--- config.mk ---
export PLATFORM = ihp-sg13g2
export DESIGN_NAME = arm_row_streamer
export DESIGN_NICKNAME = d
export VERILOG_FILES = /design/src/rtl/arm_row_streamer_pkg.sv /design/src/rtl/arm_row_streamer.sv
export SDC_FILE = /design/constraint.sdc
export NUM_CORES = 1
export LEC_CHECK = 0
export BUFFER_PORTS_ARGS = -buffer_cell sg13g2_buf_2
export CAP_MARGIN = 20
export CORE_ASPECT_RATIO = 0.5
export CORE_MARGIN = 20
export CORE_UTILIZATION = 50
export DETAILED_ROUTE_END_ITERATION = 16
export PLACE_DENSITY = 0.76
export RECOVER_POWER = 100
export SLEW_MARGIN = 20
export SYNTH_ARGS = -nofsm -noshare
export SYNTH_HDL_FRONTEND = slang
export SYNTH_SLANG_ARGS = --single-unit
export TNS_END_PERCENT = 1
--- constraint.sdc ---
create_clock -name clk -period 1.2 [get_ports clk]
set_input_delay 0 -clock clk [delete_from_list [all_inputs] [get_ports clk]]
set_output_delay 0 -clock clk [all_outputs]
set_load 0.05 [all_outputs]
--- src/rtl/arm_row_streamer_pkg.sv ---
`default_nettype none
//==============================================================================
// arm_row_streamer_pkg : state encoding and {row, col} address-width helpers
// Revision : 1.0
//==============================================================================
package arm_row_streamer_pkg;

   typedef enum logic [2:0] {
      ST_IDLE     = 3'd0,
      ST_FETCH_A  = 3'd1,
      ST_FETCH_B  = 3'd2,
      ST_SHIFT_LO = 3'd3,
      ST_SHIFT_HI = 3'd4,
      ST_LATCH    = 3'd5
   } ars_state_t;

   // Frame RAM address is {row, col}; the frame-buffer writer uses these too.
   function automatic int ars_row_w(input int img_height);
      return $clog2(img_height);
   endfunction

   function automatic int ars_col_w(input int img_width);
      return $clog2(img_width);
   endfunction

   function automatic int ars_addr_w(input int img_height, input int img_width);
      return ars_row_w(img_height) + ars_col_w(img_width);
   endfunction

endpackage
`default_nettype wire

--- src/rtl/arm_row_streamer.sv ---
`default_nettype none
//==============================================================================
// arm_row_streamer : fetches the two opposite-arm image rows from frame RAM and
//                    shifts them into the serial LED driver chains, then latches
// Revision : 1.0
//==============================================================================
module arm_row_streamer
   import arm_row_streamer_pkg::*;
#(
   parameter int IMG_HEIGHT = 64,
   parameter int IMG_WIDTH  = 32,
   parameter int PIX_W      = 3,
   parameter int SCLK_DIV   = 2
) (
   input  logic                                          clk,
   input  logic                                          nReset,
   input  logic [$clog2(IMG_HEIGHT)-1:0]                 row,
   input  logic [$clog2(IMG_HEIGHT)-1:0]                 rowEven,
   input  logic                                          valid,
   input  logic                                          rowChange,
   output logic                                          rd_en,
   output logic [$clog2(IMG_HEIGHT)+$clog2(IMG_WIDTH)-1:0] rd_addr,
   input  logic [PIX_W-1:0]                              rd_data,
   output logic                                          sclk,
   output logic [PIX_W-1:0]                              sdata_a,
   output logic [PIX_W-1:0]                              sdata_b,
   output logic                                          latch,
   output logic                                          oe_n,
   output logic                                          busy,
   output logic                                          overrun
);

   localparam int c_ROW_W = ars_row_w(IMG_HEIGHT);
   localparam int c_COL_W = ars_col_w(IMG_WIDTH);
   localparam int c_PH_W  = $clog2(SCLK_DIV) + 1;
   localparam logic [c_COL_W-1:0] c_COL_FIRST = c_COL_W'(IMG_WIDTH - 1);
   localparam logic [c_PH_W-1:0]  c_PH_LAST   = c_PH_W'(SCLK_DIV - 1);

   ars_state_t           r_state;
   ars_state_t           w_next;
   logic [c_ROW_W-1:0]   r_row_a;
   logic [c_ROW_W-1:0]   r_row_b;
   logic [c_ROW_W-1:0]   r_pend_a;
   logic [c_ROW_W-1:0]   r_pend_b;
   logic [c_COL_W-1:0]   r_col;
   logic [c_PH_W-1:0]    r_phase;
   logic [PIX_W-1:0]     r_dat_a;
   logic [PIX_W-1:0]     r_sdata_a;
   logic [PIX_W-1:0]     r_sdata_b;
   logic                 r_pending;
   logic                 r_ready;
   logic                 r_overrun;
   logic                 r_sclk;
   logic                 r_latch;
   logic                 r_oe_n;
   logic                 r_busy;
   logic                 w_ph_last;
   logic                 w_timed;
   logic                 w_row_done;
   logic                 w_reload;
   logic                 w_ready_next;

   assign w_ph_last  = (r_phase == c_PH_LAST);
   assign w_timed    = (r_state == ST_SHIFT_LO) || (r_state == ST_SHIFT_HI) || (r_state == ST_LATCH);
   assign w_row_done = valid && (r_state == ST_LATCH) && w_ph_last;
   // A pulse landing on the final latch cycle is chained directly instead of stranding a pending flag.
   assign w_reload   = w_row_done && (r_pending || rowChange);

   assign rd_en   = valid && ((r_state == ST_FETCH_A) || (r_state == ST_FETCH_B));
   assign rd_addr = (r_state == ST_FETCH_B) ? {r_row_b, r_col} : {r_row_a, r_col};

   assign sclk    = r_sclk;
   assign latch   = r_latch;
   assign oe_n    = r_oe_n;
   assign busy    = r_busy;
   assign overrun = r_overrun;
   assign sdata_a = r_sdata_a;
   assign sdata_b = r_sdata_b;

   always_comb begin
      w_next       = r_state;
      w_ready_next = r_ready;
      if (!valid) begin
         w_next       = ST_IDLE;
         w_ready_next = 1'b0;
      end else begin
         case (r_state)
            ST_IDLE:     if (rowChange) w_next = ST_FETCH_A;
            ST_FETCH_A:  w_next = ST_FETCH_B;
            ST_FETCH_B:  w_next = ST_SHIFT_LO;
            ST_SHIFT_LO: if (w_ph_last) w_next = ST_SHIFT_HI;
            ST_SHIFT_HI: if (w_ph_last) w_next = (r_col == '0) ? ST_LATCH : ST_FETCH_A;
            ST_LATCH: begin
               if (w_ph_last) begin
                  w_ready_next = 1'b1;
                  w_next       = w_reload ? ST_FETCH_A : ST_IDLE;
               end
            end
            default:     w_next = ST_IDLE;
         endcase
      end
   end

   always_ff @(posedge clk or negedge nReset) begin
      if (!nReset) begin
         r_state   <= ST_IDLE;
         r_row_a   <= '0;
         r_row_b   <= '0;
         r_col     <= '0;
         r_phase   <= '0;
         r_dat_a   <= '0;
         r_sdata_a <= '0;
         r_sdata_b <= '0;
         r_ready   <= 1'b0;
         r_sclk    <= 1'b0;
         r_latch   <= 1'b0;
         r_oe_n    <= 1'b1;
         r_busy    <= 1'b0;
      end else begin
         r_state <= w_next;
         r_sclk  <= (w_next == ST_SHIFT_HI);
         r_latch <= (w_next == ST_LATCH);
         r_busy  <= (w_next != ST_IDLE);
         r_ready <= w_ready_next;
         r_oe_n  <= !(valid && w_ready_next);

         if (!valid || !w_timed || w_ph_last)
            r_phase <= '0;
         else
            r_phase <= r_phase + c_PH_W'(1);

         if (valid) begin
            case (r_state)
               ST_IDLE: begin
                  if (rowChange) begin
                     r_row_a <= row;
                     r_row_b <= rowEven;
                     r_col   <= c_COL_FIRST;
                  end
               end
               ST_FETCH_B: r_dat_a <= rd_data;
               ST_SHIFT_LO: begin
                  // Arm B's pixel arrives now; both lanes then update together.
                  if (r_phase == '0) begin
                     r_sdata_a <= r_dat_a;
                     r_sdata_b <= rd_data;
                  end
               end
               ST_SHIFT_HI: if (w_ph_last && (r_col != '0)) r_col <= r_col - c_COL_W'(1);
               ST_LATCH: begin
                  if (w_reload) begin
                     r_row_a <= rowChange ? row     : r_pend_a;
                     r_row_b <= rowChange ? rowEven : r_pend_b;
                     r_col   <= c_COL_FIRST;
                  end
               end
               default: ;
            endcase
         end
      end
   end

   always_ff @(posedge clk or negedge nReset) begin
      if (!nReset) begin
         r_pending <= 1'b0;
         r_pend_a  <= '0;
         r_pend_b  <= '0;
         r_overrun <= 1'b0;
      end else if (!valid) begin
         r_pending <= 1'b0;
      end else begin
         if (rowChange && (r_state != ST_IDLE))
            r_overrun <= 1'b1;
         if (w_row_done) begin
            r_pending <= 1'b0;
         end else if (rowChange && (r_state != ST_IDLE)) begin
            r_pending <= 1'b1;
            r_pend_a  <= row;
            r_pend_b  <= rowEven;
         end
      end
   end

endmodule
`default_nettype wire

# After elaboration in Yosys (flattened, before gate mapping)
# Index checks and enable logic that the tools add are counted.
word_totals:
  ff_bits: 50
  input_bits: 19
  out_inout_bits: 23
op_classes:
  n_bitwise: 1
  reduce_logical: 30
  eq_ne: 12
  mux: 28
  n_addsub: 2
op_table:
  columns: ["op", "count"]
  rows:
  - ["2-to-1 mux 6 bit", 6]
  - ["one-hot mux 6 bit (2 select lines)", 2]
  - ["2-to-1 mux 3 bit", 6]
  - ["one-hot mux 3 bit (6 select lines)", 1]
  - ["2-to-1 mux 5 bit", 3]
  - ["one-hot mux 5 bit (3 select lines)", 1]
  - ["equality test 3 bit, second input constant", 4]
  - ["2-to-1 mux 11 bit", 1]
  - ["nonzero test 3 bit", 3]
  - ["logical AND 1 bit", 7]
  - ["2-to-1 mux 1 bit", 7]
  - ["equality test 3 x 2 -> 1 bit, second input constant", 2]
  - ["logical OR 1 bit", 6]
  - ["AND reduction 3 bit", 2]
  - ["logical NOT 5 bit", 1]
  - ["AND reduction 5 bit", 1]
  - ["nonzero test 5 bit", 1]
  - ["subtractor 5 x 1 -> 5 bit, second input constant", 1]
  - ["inequality test 2 bit, second input constant", 2]
  - ["AND reduction 2 bit", 2]
  - ["AND reduction 4 bit", 1]
  - ["equality test 3 x 1 -> 1 bit, second input constant", 1]
  - ["logical NOT 1 bit", 3]
  - ["logical NOT 3 bit", 1]
  - ["8 further kinds", 8]

# Depth between registers and ports, before layout
# Gate-level depths: netlist of run 1.
logic_depth:
  depth_word: 9
  ltp_mapped: 6
  mapped_depth_nobuf: 6

# Worst setup path after synthesis of run 1
# No wires, ideal clock.
synth_path:
  kind: "register to register"
  from: "reg r_state[1]"
  to: "reg r_dat_a[0]"
  setup_time_ps: 122
  required_time_ps: 1078
  path_buffers: 1
  slack_ps: 144
  path_stages_with_launch: 6
  t_arrival_ps: 935
  path_cell_list: "dfrbpq_1 -> nor2b_1 -> nor2b_1 -> buf_2 -> and2_1 -> mux2_1"
synth_between:
  elab_chain_len: 2
synth_lines:
  columns: ["item", "line_no", "rtl"]
  rows:
  - ["from (decl)", "arm_row_streamer.sv:39", "ars_state_t r_state;"]
  - ["from (signal assigned)", "arm_row_streamer.sv:120", "r_state <= w_next;"]
  - ["equality test 3 x 2 -> 1 bit", "arm_row_streamer.sv:133", "case (r_state)"]
  - ["AND reduction 2 bit (no line)", null, null]
  - ["to (signal assigned)", "arm_row_streamer.sv:141", "ST_FETCH_B: r_dat_a <= rd_data;"]
  - ["to (decl)", "arm_row_streamer.sv:47", "logic [PIX_W-1:0] r_dat_a;"]
# No other way between the ends.
# A chain may end at the register's enable or synchronous reset.

# Final worst setup path of run 1
layout_path:
  from: "reg r_phase[1]"
  to: "reg r_pend_a[2]"
layout_between:
  elab_chain_len: 4
layout_lines:
  columns: ["item", "line_no", "rtl"]
  rows:
  - ["from (decl)", "arm_row_streamer.sv:46", "logic [c_PH_W-1:0] r_phase;"]
  - ["from (signal assigned)", "arm_row_streamer.sv:130", "r_phase <= r_phase + c_PH_W'(1);"]
  - ["equality test 2 x 1 -> 1 bit", "arm_row_streamer.sv:63", "assign w_ph_last = (r_phase == c_PH_LAST);"]
  - ["logical AND 1 bit", "arm_row_streamer.sv:65", "assign w_row_done = valid && (r_state == ST_LATCH) && w_ph_last;"]
  - ["inverter 1 bit (no line)", null, null]
  - ["AND reduction 3 bit (no line)", null, null]
  - ["to (signal assigned)", "arm_row_streamer.sv:178", "r_pend_a <= row;"]
  - ["to (decl)", "arm_row_streamer.sv:43", "logic [c_ROW_W-1:0] r_pend_a;"]
# No other way between the ends.

==> results of run 1 <==
==> sequential cells by signal (all words and copies together) (netlist names), 5 cells and up <==
register and count:
r_row_b 6, r_pend_b 6, r_pend_a 6, r_row_a 6, r_col 5
==> critical path: stages, from the launching register on <==
cell      delay (ns)
dfrbpq_1        0.24
nand3b_1        0.10
buf_1           0.13
o21ai_1         0.11
nor2_1          0.10
buf_2           0.18
mux2_1          0.20
==> repair_timing <==
action	4_1_cts	5_1_grt
hold buffers	16	0
endpoints found under the hold margin	19	0
setup endpoints to repair	6	31
setup buffers	0	3
pin swaps	0	1
gates resized for setup	5	9
==> final cells by class <==
type,instances,area share (%)
inverters,11,1.17
multi-input cells,124,31.5
flip-flops and latches,50,47.8
clock inverters,6,0.637
clock buffers,9,2.55
repair buffers,81,16.3
==> final timing paths <==
| path | startpoint | endpoint | cells after the start |
|---|---|---|---|
| max in group asynchronous | nReset | latch | 3 |
| max reg2reg | r_phase[1] | r_pend_a[2] | 6 |
| min | rowChange | overrun | 3 |
| max | r_phase[1] | r_pend_a[2] | 6 |
| min in group asynchronous | nReset | r_col[2] | 1 |
| min reg2reg | r_pending | r_pending | 2 |
==> cells in the final DEF (no fill, tap or decap), drive strengths merged <==
master / synthesis / routed
a21oi: 8 / 8
a221oi: 1 / 1
dlygate4sd3: 0 / 16
nand2b: 6 / 6
nor4: 2 / 2
inv: 11 / 17
nand4: 2 / 2
buf: 8 / 74
nand3b: 4 / 4
dfrbpq: 50 / 50
nand2: 5 / 5
a21o: 1 / 1
xnor2: 1 / 1
nor2b: 6 / 6
o21ai: 15 / 15
nor3: 7 / 7
nor2: 10 / 10
mux2: 51 / 51
and2: 3 / 3
or2: 2 / 2
==> routing by layer <==
layer / track usage [%] / part of all wire, % / up-vias
Metal1: - / - / 887
Metal2: 13.5 / 50 / 773
Metal3: 9.57 / 47 / 41
Metal4: 0 / 3.1 / 0
Metal5: 0 / 0 / -
==> report_power, final <==
group          switching [mW]  internal (mW)
Sequential              0.116           2.67
Clock                   0.358          0.292
Combinational           0.438          0.373
==> kinds of logic after synthesis <==
kind of cell | synth area share (%)
multiplexers | 21.9
flip-flops | 58.1
AND/OR/NAND/NOR | 10.2
AO/OA/AOI/OAI | 5.59
buffers and inverters | 3.79
XOR/XNOR | 0.344
==> out/results.ini, run 1 <==
[finish]
n_fill_cell=363
fin_nets=296
multi_input_area_um2=1610
diodes=0
area_growth_pct=21.6
regArea_um2=2450
finish.utilization_pct=65.4
final_cell_area_um2=5130
drive_gt1_share_pct=16.0
final_cells=281

[logic_synthesis]
netlist_area_um2=4220
synth_top_area_share_pct=58.1
synthCells=193
synth.most_common_cell=mux2_1
avgSynthCellArea_um2=21.8
yosys.cell_types.count=24
synthTopCellsByCount=51 x mux2_1, 50 x dfrbpq_1, 15 x o21ai_1
yosysWarnings=1
synth_nets=212
synth_top_area_cell=dfrbpq_1
ys.flop_type=dfrbpq_1
yosysSeqAreaShare_pct=58.1
ys_ff_latch=50
synth_area_leaders=dfrbpq_1 58%, mux2_1 22%, o21ai_1 3.2%, a21oi_1 1.7%, nor2_1 1.7%

[floorplan]
die_w_um=170
die_h_um=105
rows=16
initial_utilization_pct=53.8
core_area_um2=7840
die-area_um2=17800
tapCellCount=0
ios=42

[critical_path]
cp_max_fo=8
start_kind=register
crit_path_end_kind=register
r2r_setup_slack_ns=0.03
required_ns=1.31
critPathArrivalTime_ns=1.28
crit_type=reg -> reg

[detailed_routing]
metal2Wirelength_mm=3.59
metal4_wirelength_um=227
drt-pass1-iter-count=4
ant_nets=0
viasPerCell=6.05
route.metal3.wl_mm=3.42
drtIter0Drc=72
drcViolationCount=0
routed_wl_mm=7.24
vias=1701
avgRoutedWirePerCell_um=25.8

[global_routing]
grtUsageTotal_pct=5.63
grt_pass1_vias=1859
grt_max_degree=9
antenna_found_initial=0
grt_pass1_wl_mm=11.4
grt_overflow=0

[sta]
drv_fanout=0
whs_ns=0.0409
fmax_mhz=855
worst_clock_skew_ns=0.00742
layout_setup_ws_ns=0.0301
finalCritPeriodShare_pct=97.5
fin_crit_ns=1.17
drv_slew=0
max_slew.worst_pin.slew_ns=0.255
relSlewSlack_pct=89.8
rsz0062_at_grt=true
setup_viol=0
final_hold_viol_count=0
tns_ns=0

[place]
dp_slack_ns=0.0633
place_area_um2=4660
gp_congestion=0.508
dpl.hpwl_mm=5.45
portBuffers=41
dp.cells=247

[status]
status=completed

[clock_network]
clockBufferDepth=2
htree_levels=3
clock-sinks=50
clkLatencyLatePin_ns=0.23
cts_tree=built
cts-buffers-inserted=9
clk_pin_slew_ns=0.05
root_buffer=buf_4

[power_and_ir_drop]
power_density_nw_per_um2=828
ir_drop_uv=7500
finalPower_mw=4.25
p_leak_nw=208

[flow_run]
cap_violations=0

[hold_path]
hp-class=in -> reg

Power figures use the tool's default switching activity.
==> run 2, diff against run 1 <==
- ABC_AREA: unset -> 1
- PLACE_DENSITY: 0.76 -> 0.75
==> run 2 against run 1 <==
First-iteration DRC count increased by 99%; core utilization decreased by 2.0 points; die area increased by 4.7%; via count increased by 28%; final cell count increased by 39%; sequential share of layout area decreased by 2.9 points.
==> out/results.ini, run 2 <==
[status]
status=completed

[logic_synthesis]
yosys.cell_types.count=23
netlist_area_um2=4500
synth_comb_area_leader=simple AND/OR/NAND/NOR gates
ys.flop_type=dfrbpq_1
synth_area_leaders=dfrbpq_1 54%, nand2_1 13%, nand3_1 5.8%, inv_1 4.1%, nor2_1 3.9%
synth_xor_area_share_pct=0
synth_top_area_cell=dfrbpq_1
synthMuxAreaShare_pct=3.63
synth_nets=313
synth_compound_area_share_pct=7.86
synthCells=294
synth.most_common_cell=nand2_1
synth_top_area_share_pct=54.4
synth-simple-area-share_pct=27.2
avgSynthCellArea_um2=15.3
yosysSeqAreaShare_pct=54.4
synthTopCellsByCount=78 x nand2_1, 50 x dfrbpq_1, 34 x inv_1
yosysWarnings=1
ys_ff_latch=50

[critical_path]
cp_slowest_cell=dfrbpq_2
r2r_cells=9
cp_cell_sequence=inv_2 > nand2_1 > inv_1 > nor2_1 > o21ai_1 > a21oi_2 > buf_1 > nand3_1 > nand2_1
r2r-end=r_row_a[4]
required_ns=1.31
r2r_setup_slack_ns=0.07
critPathArrivalTime_ns=1.24
crit_type=reg -> reg
start_kind=register
cp_max_fo=6
max_stage_delay_ns=0.23
crit_path_end_kind=register
cp_common_cell=nand2_1
r2r_start=r_state[2]
path_buf_inv=3
crit_family=simple AND/OR/NAND/NOR gates

[clock_network]
clockBufferDepth=2
cts_tree=built
root_buffer=buf_4
clk_pin_slew_ns=0.05
clock-sinks=50
cts-buffers-inserted=9
htree_levels=3
clkLatencyLatePin_ns=0.23

[flow_run]
cap_violations=0

[place]
dp.cells=357
dpl.hpwl_mm=6.10
portBuffers=41
dp_slack_ns=-0.0281
gp_congestion=0.484

[finish]
diodes=0
final_cells=390
fin_nets=405
drive_gt1_share_pct=15.6
final_cell_mix=77 x nand2_1, 47 x dfrbpq_1, 44 x buf_1, 40 x inv_1, 29 x nand3_1
final_common_cell=nand2_1
area_growth_pct=21.3
n_fill_cell=441

[power_and_ir_drop]
p_leak_nw=229
ir_drop_uv=8570
power_density_nw_per_um2=941

[sta]
setup_viol=0
fmax_mhz=881
drv_fanout=0
drv_slew=0
finalCritPeriodShare_pct=94.6
layout_setup_ws_ns=0.0651
fin_crit_ns=1.13
worst_clock_skew_ns=0.00707
relSlewSlack_pct=90.6
max_slew.worst_pin.slew_ns=0.236
final_hold_viol_count=0
rsz0062_at_grt=true

[floorplan]
die-area_um2=18700
core_area_um2=8610
rows=17
tapCellCount=0
die_w_um=174
ios=42
die_h_um=107
initial_utilization_pct=52.3

[hold_path]
hp-start=valid
hold_end=oe_n
hold_depth=2
hp-class=in -> reg

[detailed_routing]
drtIter0Drc=143
drt-pass1-iter-count=5
drcViolationCount=0
avgRoutedWirePerCell_um=20.6
routed_wl_mm=8.03
vias=2185
ant_nets=0
viasPerCell=5.60

[global_routing]
grt_pass1_wl_mm=13.2
grtUsageTotal_pct=6.12
grt_max_degree=9
grt_overflow=0
antenna_found_initial=0
grt_pass1_vias=2244

## run 2: cell count changes after synthesis, sizes merged, moves of 3 or more
cell    before  now
and2         3    0
o21ai       15   18
nand3b       4    0
nand2        5   83
nor3         7    4
inv         11   37
mux2        51    9
a21oi        8   19
nor2        10   32
nand3        0   29
nand2b       6    3
nor2b        6    1
## run 2: how the worst max path moves through the flow
| stage | depth (start not counted) | to | start | slack, ns |
|---|---|---|---|---|
| 2_1_floorplan | 7 | sclk | r_col[0] | 0.13 |
| 3_3_place_gp | 7 | r_row_a[0] | r_state[0] | 0.06 |
| 3_5_place_dp | 9 | r_row_a[1] | r_state[2] | -0.03 |
| 4_1_cts | 6 | rd_addr[7] | r_state[2] | 0.02 |
| 5_1_grt | 8 | r_row_a[1] | r_state[1] | -0.02 |
| 6_report | 9 | r_row_a[4] | r_state[2] | 0.07 |
## run 2: what timing repair did
action / in CTS / in global routing
setup buffers: 1 / 1
hold endpoints to repair: 22 / 0
pin swaps: 0 / 1
setup endpoints to repair: 14 / 35
hold buffers: 16 / 0
gates resized for setup: 4 / 7
## run 2: cell type report
cell class              instances  area [um^2]  area share (%)
multi-input cells             199         1750            32.1
repair buffers                 89          871            15.9
flip-flops and latches         50         2450            44.9
clock buffers                   9          131            2.39
clock inverters                 6         32.7           0.598
inverters                      37          221            4.05
## run 2: cell families (layout without fill, tap and decap cells)
kind of cell    Yosys count  after routing
simple gates            152            152
buf+inv                  45            141
compound gates           38             38
mux                       9              9
flops                    50             50
## run 2: metal layers
layer / vias up / routed length [um] / GRT usage (%)
Metal1: 1167 / - / -
Metal2: 961 / 4310 / 16.3
Metal3: 54 / 3460 / 9.27
Metal4: 3 / 227 / 0
Metal5: - / 28 / 0
## run 2: worst reg2reg max path, stage by stage, from the launching register on
cell and delay [ns]:
dfrbpq_2 0.23, inv_2 0.06, nand2_1 0.06, inv_1 0.06, nor2_1 0.08, o21ai_1 0.09, a21oi_2 0.15, buf_1 0.14
nand3_1 0.08, nand2_1 0.05
## run 2: report_power, final
part           total, mW  switching [mW]  internal [mW]
Clock              0.661           0.369          0.292
Combinational       1.31           0.867          0.444
Sequential          3.17           0.195           2.98
## run 2: metrics by stage
step	power [mW]	util (%)	hold slack, ns	setup TNS, ns	instance area (um^2)
floorplan	4.08	-	0.0970	0	4500
global route	5.39	63.5	0.0193	-0.0821	5460
finish	5.14	63.5	0.0285	0	5460
CTS	5.20	63.5	0.00807	0	5460
detailed placement	4.50	58.3	0.185	-0.116	5020
global placement	4.44	58.3	0.173	0	5020
==> run 3, diff against run 2 <==
- CORE_MARGIN: 20 -> unset
==> run 3 against run 2 <==
Die area down 7.4%; core utilization rose by 0.49 points; critical endpoint is now r_col[4]; setup slack got worse by 0.018 ns; register-to-register slack worse by 0.02 ns; highest routed layer is now Metal4; worst hold slack better by 0.064 ns; global-route usage up 0.24 points; final cell count increased by 1.0%; non-clock buffer count grew 4; routed wire length fell by 4.7%; sequential share of layout area down 0.34 points.
==> out/results.ini, run 3 (same netlist as run 2, synthesis figures left out) <==
[clock_network]
root_buffer=buf_4
cts_tree=built
clock-sinks=50
clockBufferDepth=2
clk_pin_slew_ns=0.05
clkLatencyLatePin_ns=0.23
cts-buffers-inserted=9
htree_levels=3

[global_routing]
grtUsageTotal_pct=6.36
grt_pass1_wl_mm=13.0
grt_pass1_vias=2222
grt_max_degree=9
grt_overflow=0
antenna_found_initial=0

[floorplan]
die-area_um2=17300
initial_utilization_pct=52.3
die_w_um=169
rows=17
ios=42
die_h_um=102
tapCellCount=0
core_area_um2=8610

[critical_path]
crit_type=reg -> reg
crit_family=simple AND/OR/NAND/NOR gates
cp_cell_sequence=inv_8 > nand3_1 > nor2_2 > nand2_2 > a21oi_2 > buf_1 > nand2_2 > nand2_1 > nand2_1
critPathArrivalTime_ns=1.27
path_buf_inv=2
cp_max_fo=8
cp_slowest_cell=dfrbpq_2
crit_path_end_kind=register
max_stage_delay_ns=0.24
required_ns=1.32
start_kind=register
r2r_setup_slack_ns=0.05

[finish]
final_common_cell=nand2_1
final_cell_area_um2=5500
fin_nets=409
area_growth_pct=22.2
n_fill_cell=450
finish.utilization_pct=64.0
diodes=0
final_cell_mix=76 x nand2_1, 47 x dfrbpq_1, 44 x buf_1, 40 x inv_1, 30 x buf_2
final_cells=394
drive_gt1_share_pct=17.0

[place]
gp_congestion=0.471
dp.cells=356
dpl.hpwl_mm=5.77
portBuffers=41
place_area_um2=5000

[detailed_routing]
viasPerCell=5.45
drcViolationCount=0
vias=2149
routed_wl_mm=7.65
drt-pass1-iter-count=4
drtIter0Drc=117
avgRoutedWirePerCell_um=19.4
ant_nets=0

[sta]
drv_fanout=0
fin_crit_ns=1.15
finalCritPeriodShare_pct=96.0
rsz0062_at_grt=true
setup_viol=0
fmax_mhz=868
drv_slew=0
tns_ns=0
worst_clock_skew_ns=0.00720
whs_ns=0.0924
final_hold_viol_count=0
max_slew.worst_pin.slew_ns=0.226
relSlewSlack_pct=91.0

[power_and_ir_drop]
ir_drop_uv=8000
power_density_nw_per_um2=928
p_leak_nw=225

[hold_path]
hp-class=in -> reg

[flow_run]
cap_violations=0

[status]
status=completed

==> run 3: worst register-to-register path: stages, from the launching register on <==
cell      delay, ns
dfrbpq_2       0.24
inv_8          0.04
nand3_1        0.10
nor2_2         0.10
nand2_2        0.09
a21oi_2        0.18
buf_1          0.12
nand2_2        0.08
nand2_1        0.05
nand2_1        0.04
==> run 3: through the flow <==
stage | setup WS [ns] | power (mW)
global placement | 0.0504 | 4.43
finish | 0.0475 | 5.11
floorplan | 0.129 | 4.08
global route | -0.0666 | 5.37
CTS | 0.0101 | 5.16
detailed placement | 0.0200 | 4.48
==> run 3: final timing paths <==
| check | startpoint | end | cells past startpoint |
|---|---|---|---|
| max reg2reg | r_state[1] | r_col[4] | 9 |
| max in group asynchronous | nReset | r_pend_a[0] | 3 |
| min reg2reg | overrun | overrun | 1 |
| max | r_state[1] | r_col[4] | 9 |
| min in group asynchronous | nReset | r_state[0] | 1 |
| min | rowChange | r_pending | 5 |
==> run 3: routing by layer <==
layer / wire length [um] / vias to the layer above / global-route usage (%)
Metal1: - / 1170 / -
Metal2: 4030 / 936 / 15.7
Metal3: 3370 / 43 / 10.2
Metal4: 258 / 0 / 0.158
Metal5: 0 / - / 0
==> run 3: area by class of cell <==
class,instances,area [um^2],area share [%]
Clock inverter,6,32.7,0.593
Clock buffer,9,131,2.37
Timing Repair Buffer,93,905,16.4
Multi-Input combinational cell,199,1760,32.0
Inverter,37,221,4.02
Sequential cell,50,2450,44.6
==> run 3: what timing repair did <==
item                                    4_1_cts  5_1_grt
hold endpoints to repair                     19        0
pin swaps                                     1        4
setup buffers                                 1        6
hold buffers                                 16        0
endpoints found under the setup margin       18       40
gates resized for setup                       3       12
==> run 3: power breakdown <==
group | total, mW | internal (mW) | switching (mW)
Clock | 0.640 | 0.291 | 0.349
Sequential | 3.17 | 2.98 | 0.197
Combinational | 1.30 | 0.447 | 0.849
Total | 5.11 | 3.72 | 1.39
